$ cat config.mk
export PLATFORM = ihp-sg13g2
export DESIGN_NAME = anc_i2s_tx
export DESIGN_NICKNAME = d
export VERILOG_FILES = /design/src/rtl/anc_i2s_tx.sv
export SDC_FILE = /design/constraint.sdc
export NUM_CORES = 1
export LEC_CHECK = 0
export ABC_AREA = 1
export BUFFER_PORTS_ARGS = -buffer_cell sg13g2_buf_2
export CAP_MARGIN = 0
export CORE_ASPECT_RATIO = 2
export CORE_MARGIN = 24
export CORE_UTILIZATION = 57
export DETAILED_ROUTE_END_ITERATION = 8
export PLACE_DENSITY = 0.78
export SLEW_MARGIN = 40
export SYNTH_ARGS = -nofsm -noshare
export SYNTH_HDL_FRONTEND = slang
export SYNTH_SLANG_ARGS = --single-unit
$ cat constraint.sdc
create_clock -name clk_in -period 2.97 [get_ports clk_in]
set_clock_uncertainty 0.2 [all_clocks]
set_input_delay 0.7425 -clock clk_in [delete_from_list [all_inputs] [get_ports clk_in]]
set_output_delay 0.7425 -clock clk_in [all_outputs]
set_load 0.05 [all_outputs]
$ cat src/rtl/anc_i2s_tx.sv
// anc_i2s_tx -- output end of the ANC datapath.
//
// Buffers signed anti-noise samples in a small FIFO and serialises them to an
// I2S DAC as mono frames (left = right = sample), 2*WIDTH slots per frame.
// Frame rate fs = f_clk / (4*WIDTH*SCLK_DIV).
//
// Ports
//   clk_in          system clock
//   rst_in          synchronous reset, active high
//   ready_in        1-cycle strobe, sample_in valid
//   sample_in       signed anti-noise sample (passed bit-exact)
//   sclk_out        I2S bit clock
//   lrclk_out       I2S word select (0 = left, 1 = right)
//   sdata_out       I2S serial data, MSB first, one slot behind lrclk
//   fifo_level_out  entries currently held in the FIFO
//   overflow_out    1-cycle pulse: sample dropped because the FIFO was full
//   underflow_out   1-cycle pulse: frame started with the FIFO empty (mute)
module anc_i2s_tx #(
    parameter int WIDTH      = 16,
    parameter int SCLK_DIV   = 32,
    parameter int FIFO_DEPTH = 4
) (
    input  logic             clk_in,
    input  logic             rst_in,
    input  logic             ready_in,
    input  logic [WIDTH-1:0] sample_in,
    output logic             sclk_out,
    output logic             lrclk_out,
    output logic             sdata_out,
    output logic [2:0]       fifo_level_out,
    output logic             overflow_out,
    output logic             underflow_out
);
    localparam int SLOTS = 2 * WIDTH;
    localparam int SW    = $clog2(SLOTS);
    localparam int DW    = $clog2(SCLK_DIV);
    localparam int PW    = (FIFO_DEPTH > 1) ? $clog2(FIFO_DEPTH) : 1;
    localparam int CW    = $clog2(FIFO_DEPTH + 1);

    logic [DW-1:0]    div_cnt;
    logic [SW-1:0]    slot;
    logic [SLOTS-1:0] shift_q;
    logic             delay_q;

    logic [WIDTH-1:0] mem [FIFO_DEPTH];
    logic [PW-1:0]    wr_ptr, rd_ptr;
    logic [CW-1:0]    count;

    logic             tc, fall, frame_start;
    logic [SW-1:0]    slot_nxt;
    logic             empty, full, pop, push;
    logic [SLOTS-1:0] shift_src;

    always_comb begin
        tc          = (div_cnt == DW'(SCLK_DIV - 1));
        // Only the 1->0 toggle of sclk advances the frame.
        fall        = tc && sclk_out;
        slot_nxt    = (slot == SW'(SLOTS - 1)) ? '0 : slot + 1'b1;
        frame_start = fall && (slot_nxt == '0);
        empty       = (count == '0);
        full        = (count == CW'(FIFO_DEPTH));
        // Pop sees pre-push contents, so a push into an empty FIFO cannot
        // feed the frame starting on the same cycle.
        pop         = frame_start && !empty;
        // A pop frees the slot a coincident push needs when full.
        push        = ready_in && (!full || pop);
        shift_src   = shift_q;
        if (frame_start)
            shift_src = pop ? {mem[rd_ptr], mem[rd_ptr]} : '0;
    end

    always_ff @(posedge clk_in) begin
        if (rst_in) begin
            div_cnt       <= '0;
            sclk_out      <= 1'b0;
            slot          <= SW'(SLOTS - 1);
            lrclk_out     <= 1'b0;
            sdata_out     <= 1'b0;
            delay_q       <= 1'b0;
            shift_q       <= '0;
            wr_ptr        <= '0;
            rd_ptr        <= '0;
            count         <= '0;
            overflow_out  <= 1'b0;
            underflow_out <= 1'b0;
            for (int i = 0; i < FIFO_DEPTH; i++) mem[i] <= '0;
        end else begin
            div_cnt <= tc ? '0 : div_cnt + 1'b1;
            if (tc) sclk_out <= ~sclk_out;

            overflow_out  <= ready_in && full && !pop;
            underflow_out <= frame_start && empty;

            if (fall) begin
                slot      <= slot_nxt;
                lrclk_out <= (slot_nxt >= SW'(WIDTH));
                // Delay register gives the one-slot I2S data lag behind lrclk.
                sdata_out <= delay_q;
                delay_q   <= shift_src[SLOTS-1];
                shift_q   <= shift_src << 1;
            end

            if (push) begin
                mem[wr_ptr] <= sample_in;
                wr_ptr      <= wr_ptr + 1'b1;
            end
            if (pop) rd_ptr <= rd_ptr + 1'b1;

            case ({push, pop})
                2'b10:   count <= count + 1'b1;
                2'b01:   count <= count - 1'b1;
                default: count <= count;
            endcase
        end
    end

    assign fifo_level_out = 3'(count);
endmodule

==> impl_metrics.xml, run 1 <==
<?xml version="1.0" encoding="UTF-8"?>
<metrics>
  <group name="outcome">
    <metric name="run_status" unit="">finished, violations left</metric>
    <metric name="failed_checks" unit="">max-fanout violations</metric>
  </group>
  <group name="clocking">
    <metric name="clock-root-buffer" unit="">sg13g2_buf_8</metric>
    <metric name="clock_path_buffers" unit="">3</metric>
    <metric name="cts_inserted_buffers" unit="">49</metric>
    <metric name="tritoncts" unit="">built</metric>
    <metric name="htree_num_levels" unit="">5</metric>
    <metric name="clock_latency" unit="ps">360</metric>
    <metric name="hold_fix_buffers_at_cts" unit="">0</metric>
    <metric name="post-cts-setup-buffer-count" unit="">0</metric>
    <metric name="clkSinkCount" unit="">120</metric>
    <metric name="clkSlewWorstSetupHoldPaths" unit="ps">20</metric>
    <metric name="post_cts.resized_instances" unit="">0</metric>
  </group>
  <group name="drt">
    <metric name="first_pass_iters" unit="">4</metric>
    <metric name="routed-via-count" unit="">5015</metric>
    <metric name="detail-route-antenna-nets" unit="">0</metric>
    <metric name="post_drt_via_cell_ratio" unit="">5.67</metric>
    <metric name="routedWlPerCell" unit="um">22.7</metric>
    <metric name="postRouteWirelength" unit="um">20100</metric>
    <metric name="drc" unit="">0</metric>
    <metric name="detail_route.iter0.violations" unit="">372</metric>
  </group>
  <group name="job">
    <metric name="drv.max_cap_violation_count" unit="">0</metric>
  </group>
  <group name="synthesis">
    <metric name="synth-seq-area-share" unit="">0.566</metric>
    <metric name="postSynthCellCount" unit="">667</metric>
    <metric name="primary_flip_flop_cell_chosen_by_synthesis_mapping" unit="">sg13g2_dfrbpq_1</metric>
    <metric name="syn-cell-area" unit="sq um">10400</metric>
    <metric name="ys.warnings.count" unit="">1</metric>
    <metric name="netlist-cell-type-count" unit="">26</metric>
    <metric name="ys_ff_latch" unit="">120</metric>
    <metric name="synth_area_per_cell" unit="sq um">15.6</metric>
  </group>
  <group name="timing">
    <metric name="slew-limit-headroom" unit="">0.863</metric>
    <metric name="maximum_frequency_from_static_timing_analysis" unit="GHz">0.479</metric>
    <metric name="setup_viol" unit="">0</metric>
    <metric name="rsz_0062_raised_after_global_routing" unit="">no</metric>
    <metric name="max_slew.worst_pin.slew" unit="ps">344</metric>
    <metric name="drv_fanout" unit="">1</metric>
    <metric name="finalWorstPathRequiredPeriod" unit="ps">2090</metric>
    <metric name="layout_worst_path_cycle_share" unit="">0.702</metric>
    <metric name="layout_setup_ws" unit="ps">884</metric>
    <metric name="maxSlewViolCount" unit="">0</metric>
    <metric name="final_number_of_hold_violating_endpoints" unit="">0</metric>
    <metric name="finalSetupTns" unit="ps">0</metric>
  </group>
  <group name="global_route">
    <metric name="global_route.usage.total" unit="">0.0830</metric>
    <metric name="first_global_vias" unit="">4933</metric>
    <metric name="grt_remaining_overflow" unit="">0</metric>
    <metric name="wire_length_of_the_first_global_routing_pass" unit="um">32200</metric>
    <metric name="antenna_found_initial" unit="">0</metric>
    <metric name="grt_start_max_net_pins" unit="">17</metric>
  </group>
  <group name="die">
    <metric name="floorplan.core_area" unit="sq um">17600</metric>
    <metric name="effective_utilization_at_floorplan" unit="">0.590</metric>
    <metric name="die-area" unit="sq um">34300</metric>
    <metric name="num_rows" unit="">49</metric>
    <metric name="die_y" unit="um">239</metric>
    <metric name="tapcell.inserted" unit="">0</metric>
    <metric name="ios" unit="">27</metric>
    <metric name="die_width" unit="um">143</metric>
  </group>
  <group name="place">
    <metric name="detailed_place_hpwl" unit="um">14700</metric>
    <metric name="final_gp_congestion" unit="">0.460</metric>
    <metric name="pre_cts_ws" unit="ps">858</metric>
    <metric name="port_buffers" unit="">26</metric>
  </group>
  <group name="setup_path">
    <metric name="endpoint_required_time_on_the_critical_path" unit="ps">3000</metric>
    <metric name="cp_max_fo" unit="">8</metric>
    <metric name="crit_path_start_kind" unit="">register</metric>
    <metric name="crit_arrival" unit="ps">2120</metric>
    <metric name="critical_path.endpoint_type" unit="">register</metric>
    <metric name="worst-setup-path-type" unit="">reg2reg</metric>
  </group>
  <group name="power_and_ir_drop">
    <metric name="vdd.ir_drop.worst" unit="V">0.00784</metric>
    <metric name="post-layout-total-power" unit="mW">4.63</metric>
    <metric name="p_leak" unit="nW">367</metric>
    <metric name="pwr_density_cell" unit="nW/um^2">355</metric>
  </group>
  <group name="final_layout">
    <metric name="drive_gt1_frac" unit="">0.0972</metric>
    <metric name="fin_nets" unit="">898</metric>
    <metric name="antenna-diode-count" unit="">0</metric>
    <metric name="area.growth.synth_to_final" unit="%">25.7</metric>
  </group>
  <group name="hold_path">
    <metric name="worst_hold_path_type" unit="">reg2reg</metric>
  </group>
</metrics>
## Yosys cell counts, types with 3 or more instances
library cell     number  area share
sg13g2_nand2_1      163        0.11
sg13g2_dfrbpq_1     120        0.57
sg13g2_o21ai_1      118        0.10
sg13g2_a21oi_1       72       0.063
sg13g2_inv_1         48       0.025
sg13g2_nor2_1        31       0.022
sg13g2_buf_1         27       0.019
sg13g2_nand3_1       22       0.019
sg13g2_nor2b_1       21       0.018
sg13g2_nor3_1        11      0.0096
sg13g2_buf_2          7      0.0061
sg13g2_buf_4          5      0.0070
sg13g2_buf_8          3      0.0068
## layout by cell type (no fill, tap or decap), types with 2 or more instances in the layout
cell type | Yosys | layout
sg13g2_o21ai_1 | 118 | 118
sg13g2_nand2_1 | 163 | 163
sg13g2_and2_1 | 2 | 2
sg13g2_inv_4 | 2 | 2
sg13g2_nor2b_1 | 21 | 21
sg13g2_a21oi_1 | 72 | 72
sg13g2_xnor2_1 | 2 | 2
sg13g2_inv_1 | 48 | 56
sg13g2_buf_8 | 3 | 33
sg13g2_a21o_1 | 2 | 2
sg13g2_dfrbpq_1 | 120 | 120
sg13g2_nand2_2 | 2 | 2
sg13g2_nor2_1 | 31 | 31
sg13g2_buf_1 | 27 | 57
sg13g2_buf_16 | 0 | 16
sg13g2_nor3_1 | 11 | 11
sg13g2_a21oi_2 | 2 | 2
sg13g2_nand3_1 | 22 | 22
sg13g2_tiehi | 1 | 120
sg13g2_buf_2 | 7 | 27
## layer usage
layer   GRT usage  up-vias  wire length (um)  part of all wire
Metal1          -     2592                 -                 -
Metal2      0.239     2258             11900              0.59
Metal3      0.102      165              6990              0.35
Metal4    0.00420        0              1190             0.059
Metal5          0        -                 0                 0
## cells by family after synthesis
kind of cell    count (synthesis)  share of synthesized area
simple gates                  256                      0.191
buf+inv                        93                     0.0667
other cells                     1                   0.000699
flops                         120                      0.566
xor+xnor                        3                    0.00419
compound gates                194                      0.171
## area by class of cell
| cell class | instances | area (sq um) |
|---|---|---|
| clock buffers | 49 | 1500 |
| clock inverters | 8 | 43.5 |
| fillers | 787 | 4550 |
| inverters | 51 | 290 |
| multi-input cells | 453 | 3810 |
| flip-flops and latches | 120 | 5880 |
| tie cells | 120 | 871 |
| repair buffers | 84 | 659 |
## critical path, cell delays in order (launching register included)
cell	delay, ps
sg13g2_dfrbpq_1	210
sg13g2_nand2_1	90
sg13g2_nor3_1	180
sg13g2_nand3_1	240
sg13g2_nor2b_1	280
sg13g2_buf_1	210
sg13g2_buf_1	130
sg13g2_buf_1	180
sg13g2_a21oi_1	140
sg13g2_a21oi_1	100
## path summary, 6_finish.rpt
check | from | cells after the start | end | slack, ps
setup / recovery | slot[2] | 9 | shift_q[24] | 880
hold / removal | sdata_out | 2 | sdata_out | 90
setup reg to reg | slot[2] | 9 | shift_q[24] | 880
hold reg to reg | sdata_out | 2 | sdata_out | 90
## flip-flops by register name, summed over array words and instances, names as in the netlist, named ones only
name,flops
mem,64
shift_q,31
div_cnt,5
slot,5
fifo_level_out,3
rd_ptr,2
wr_ptr,2
delay_q,1
lrclk_out,1
overflow_out,1
sclk_out,1
sdata_out,1
underflow_out,1
## metrics by stage
step                      hold slack, ps  cell area, sq um  cells  utilization
after floorplan                     58.5             11300    786            -
after global placement              70.0             11500    828        0.654
after detailed placement            83.9             11500    828        0.654
after CTS                           90.9             13100    885        0.742
after global routing                 101             13100    885        0.742
final                               90.4             13100    885        0.742
## report_power, final
part | internal (mW) | switching (mW)
combinational | 0.0461 | 0.108
sequential | 2.24 | 0.0161
clock | 1.60 | 0.616
Power figures use the tool's default switching activity.
==> run 2, diff against run 1 <==
--- a/config.mk
+++ b/config.mk
@@ -10,9 +10,9 @@
 export CAP_MARGIN = 0
 export CORE_ASPECT_RATIO = 2
 export CORE_MARGIN = 24
-export CORE_UTILIZATION = 57
+export CORE_UTILIZATION = 54
 export DETAILED_ROUTE_END_ITERATION = 8
-export PLACE_DENSITY = 0.78
+export PLACE_DENSITY = 0.77
 export SLEW_MARGIN = 40
 export SYNTH_ARGS = -nofsm -noshare
 export SYNTH_HDL_FRONTEND = slang
==> constraint.sdc (replaced) <==
create_clock -name clk_in -period 1.79 [get_ports clk_in]
set_clock_uncertainty 0.2 [all_clocks]
set_input_delay 0.4475 -clock clk_in [delete_from_list [all_inputs] [get_ports clk_in]]
set_output_delay 0.4475 -clock clk_in [all_outputs]
set_load 0.05 [all_outputs]
==> run 2 against run 1 <==
Net effect:
- the run still ends with max-fanout violations unresolved
- combinational power rose by 77%
- power rose by 67%
- core utilization fell by 3.2 points
- register-to-register slack got worse by 810 ps
- largest power group unchanged
- routed wire length rose by 0.19%
- sequential power rose by 66%
- final cell count rose by 2.0%
==> impl_metrics.xml, run 2 (synthesis results as in run 1) <==
<?xml version="1.0" encoding="UTF-8"?>
<metrics>
  <group name="final_layout">
    <metric name="most_common_cell_after_layout_fill_and_taps_aside" unit="">sg13g2_nand2_1</metric>
    <metric name="final_cell_mix" unit="">sg13g2_nand2_1, sg13g2_tiehi, sg13g2_o21ai_1, sg13g2_dfrbpq_1, sg13g2_a21oi_1</metric>
    <metric name="multiInputGateArea" unit="sq um">3860</metric>
    <metric name="layout_top_registers" unit="">mem: 64 flops, shift_q: 31 flops</metric>
    <metric name="drive_gt1_frac" unit="">0.138</metric>
    <metric name="fin_nets" unit="">916</metric>
    <metric name="flip_flop_count_of_the_largest_register_after_layout" unit="">64</metric>
    <metric name="fin_cells" unit="">903</metric>
    <metric name="sequential_cell_area" unit="sq um">5880</metric>
    <metric name="largest_register" unit="">mem</metric>
    <metric name="antenna-diode-count" unit="">0</metric>
    <metric name="final_util" unit="">0.709</metric>
    <metric name="fillers" unit="">849</metric>
    <metric name="area.growth.synth_to_final" unit="%">28.9</metric>
  </group>
  <group name="setup_path">
    <metric name="critical_path.slowest_cell" unit="">sg13g2_dfrbpq_1</metric>
    <metric name="critical-path-top-delay-family" unit="">simple AND/OR/NAND/NOR gates</metric>
    <metric name="critical_path.most_common_cell" unit="">sg13g2_buf_4</metric>
    <metric name="ff2ff_path_depth" unit="">13</metric>
    <metric name="critical_path.reg2reg.endpoint" unit="">mem[3][10]</metric>
    <metric name="crit_arrival" unit="ps">1750</metric>
    <metric name="worst-setup-path-type" unit="">reg2reg</metric>
    <metric name="endpoint_required_time_on_the_critical_path" unit="ps">1820</metric>
    <metric name="cp_max_fo" unit="">8</metric>
    <metric name="cp_num_buf_inv" unit="">4</metric>
    <metric name="critical_path.endpoint_type" unit="">register</metric>
    <metric name="cp_cell_sequence" unit="">nand3_1 -&gt; nor3_2 -&gt; nand3_1 -&gt; buf_4 -&gt; nand2_2 -&gt; nand2_2 -&gt; nor2_2 -&gt; inv_2 -&gt; buf_4 -&gt; buf_4 -&gt; nor2b_2 -&gt; nand2_1 -&gt; o21ai_1</metric>
    <metric name="rrSetupSlack" unit="ps">70</metric>
    <metric name="crit_path_start_kind" unit="">register</metric>
    <metric name="r2r-start" unit="">div_cnt[2]</metric>
    <metric name="critPathMaxStageDelay" unit="ps">190</metric>
  </group>
  <group name="die">
    <metric name="num_rows" unit="">51</metric>
    <metric name="tapcell.inserted" unit="">0</metric>
    <metric name="effective_utilization_at_floorplan" unit="">0.550</metric>
    <metric name="floorplan.core_area" unit="sq um">18900</metric>
    <metric name="die_y" unit="um">244</metric>
    <metric name="die-area" unit="sq um">35700</metric>
    <metric name="die_width" unit="um">146</metric>
    <metric name="ios" unit="">27</metric>
  </group>
  <group name="global_route">
    <metric name="grt_start_max_net_pins" unit="">17</metric>
    <metric name="first_global_vias" unit="">4934</metric>
    <metric name="grt_most_used_layer" unit="">Metal2</metric>
    <metric name="gr-usage-metal4" unit="">0.00547</metric>
    <metric name="wire_length_of_the_first_global_routing_pass" unit="um">31900</metric>
    <metric name="gr-usage-metal3" unit="">0.0962</metric>
    <metric name="antenna_found_initial" unit="">0</metric>
    <metric name="global_route.usage.total" unit="">0.0792</metric>
    <metric name="grt_remaining_overflow" unit="">0</metric>
    <metric name="use_metal2" unit="">0.233</metric>
  </group>
  <group name="power_and_ir_drop">
    <metric name="power_switching" unit="mW">1.24</metric>
    <metric name="clkPwrFrac" unit="">0.479</metric>
    <metric name="share_comb_of_total_power" unit="">0.035</metric>
    <metric name="pwr_density_cell" unit="nW/um^2">576</metric>
    <metric name="vdd.ir_drop.worst" unit="V">0.00496</metric>
    <metric name="p_leak" unit="nW">436</metric>
    <metric name="internal-power" unit="mW">6.47</metric>
    <metric name="swShare" unit="">0.161</metric>
    <metric name="power.share.sequential" unit="">0.486</metric>
    <metric name="post-layout-total-power" unit="mW">7.71</metric>
  </group>
  <group name="outcome">
    <metric name="run_status" unit="">finished, violations left</metric>
    <metric name="failed_checks" unit="">max-fanout violations</metric>
  </group>
  <group name="clocking">
    <metric name="cts_inserted_buffers" unit="">49</metric>
    <metric name="tritoncts" unit="">built</metric>
    <metric name="clkSlewWorstSetupHoldPaths" unit="ps">20</metric>
    <metric name="clock_path_buffers" unit="">3</metric>
    <metric name="clock_latency" unit="ps">360</metric>
    <metric name="clkSinkCount" unit="">120</metric>
    <metric name="htree_num_levels" unit="">5</metric>
    <metric name="clock-root-buffer" unit="">sg13g2_buf_8</metric>
    <metric name="hold_fix_buffers_at_cts" unit="">0</metric>
  </group>
  <group name="timing">
    <metric name="maximum_frequency_from_static_timing_analysis" unit="GHz">0.582</metric>
    <metric name="setup_viol" unit="">0</metric>
    <metric name="slew-limit-headroom" unit="">0.890</metric>
    <metric name="final_number_of_hold_violating_endpoints" unit="">0</metric>
    <metric name="finalHoldWorstSlack" unit="ps">69.2</metric>
    <metric name="rsz_0062_raised_after_global_routing" unit="">yes</metric>
    <metric name="maxSlewViolCount" unit="">0</metric>
    <metric name="drv_fanout" unit="">1</metric>
    <metric name="max_slew.worst_pin.slew" unit="ps">276</metric>
    <metric name="finalWorstPathRequiredPeriod" unit="ps">1720</metric>
    <metric name="finalSetupTns" unit="ps">0</metric>
    <metric name="layout_worst_path_cycle_share" unit="">0.960</metric>
  </group>
  <group name="job">
    <metric name="drv.max_cap_violation_count" unit="">0</metric>
  </group>
  <group name="drt">
    <metric name="detail-route-antenna-nets" unit="">0</metric>
    <metric name="routed-via-count" unit="">5186</metric>
    <metric name="detail_route.iter0.violations" unit="">471</metric>
    <metric name="routedWlPerCell" unit="um">22.3</metric>
    <metric name="first_pass_iters" unit="">5</metric>
    <metric name="drc" unit="">0</metric>
    <metric name="post_drt_via_cell_ratio" unit="">5.74</metric>
    <metric name="postRouteWirelength" unit="um">20100</metric>
  </group>
  <group name="hold_path">
    <metric name="holdCritStartpoint" unit="">sample_in[11]</metric>
    <metric name="worstHoldEndpoint" unit="">mem[0][11]</metric>
    <metric name="worst_hold_path_type" unit="">in2reg</metric>
    <metric name="whs_path_depth" unit="">3</metric>
  </group>
  <group name="place">
    <metric name="detailed_place_hpwl" unit="um">14900</metric>
    <metric name="dpl.cell_count" unit="">840</metric>
    <metric name="final_gp_congestion" unit="">0.484</metric>
    <metric name="port_buffers" unit="">26</metric>
  </group>
</metrics>
## run 2: worst min-delay path: stages
cell,delay [ps]
sg13g2_buf_2,70
sg13g2_nand2_1,40
sg13g2_o21ai_1,40
## run 2: how the worst max path moves through the flow
stage                       endpoint       start  depth (start not counted)
after global routing      mem[3][10]  div_cnt[2]                         13
after floorplan           mem[1][13]  div_cnt[0]                         12
after detailed placement  mem[1][13]  div_cnt[0]                         12
final                     mem[3][10]  div_cnt[2]                         13
after CTS                  mem[1][6]  div_cnt[0]                         11
after global placement     mem[3][9]  div_cnt[0]                         10
## run 2: area by class of cell
| type | count | area share |
|---|---|---|
| sequential | 120 | 0.439 |
| timing repair buffer | 102 | 0.0699 |
| clock inverter | 8 | 0.00325 |
| clock buffer | 49 | 0.112 |
| multi-input combinational | 453 | 0.288 |
| inverter | 51 | 0.0217 |
| tie | 120 | 0.0651 |
## run 2: metrics by stage
step           worst slack, ps  cell area, sq um
6_report                  71.3             13400
5_1_grt                  -26.5             13400
2_1_floorplan              290             11300
3_5_place_dp              16.6             11700
4_1_cts                   6.10             13200
3_3_place_gp               107             11700
## run 2: timing repair
action | in CTS | in global routing
resized for setup | 0 | 29
setup endpoints to repair | 0 | 80
setup buffers | 0 | 6
endpoints found under the hold margin | 0 | 0
## run 2: layer usage
metal	wire length, um	vias up
Metal1	-	2633
Metal2	11800	2345
Metal3	7050	201
Metal4	1260	7
Metal5	63	-
## run 2: power groups by stage
| stage | Combinational, mW | Clock [mW] | Sequential (mW) |
|---|---|---|---|
| floorplan | 0.170 | 0 | 3.77 |
| global placement | 0.242 | 0 | 3.77 |
| detailed placement | 0.249 | 0 | 3.77 |
| CTS | 0.252 | 3.71 | 3.75 |
| global route | 0.306 | 3.85 | 3.75 |
| finish | 0.273 | 3.69 | 3.75 |
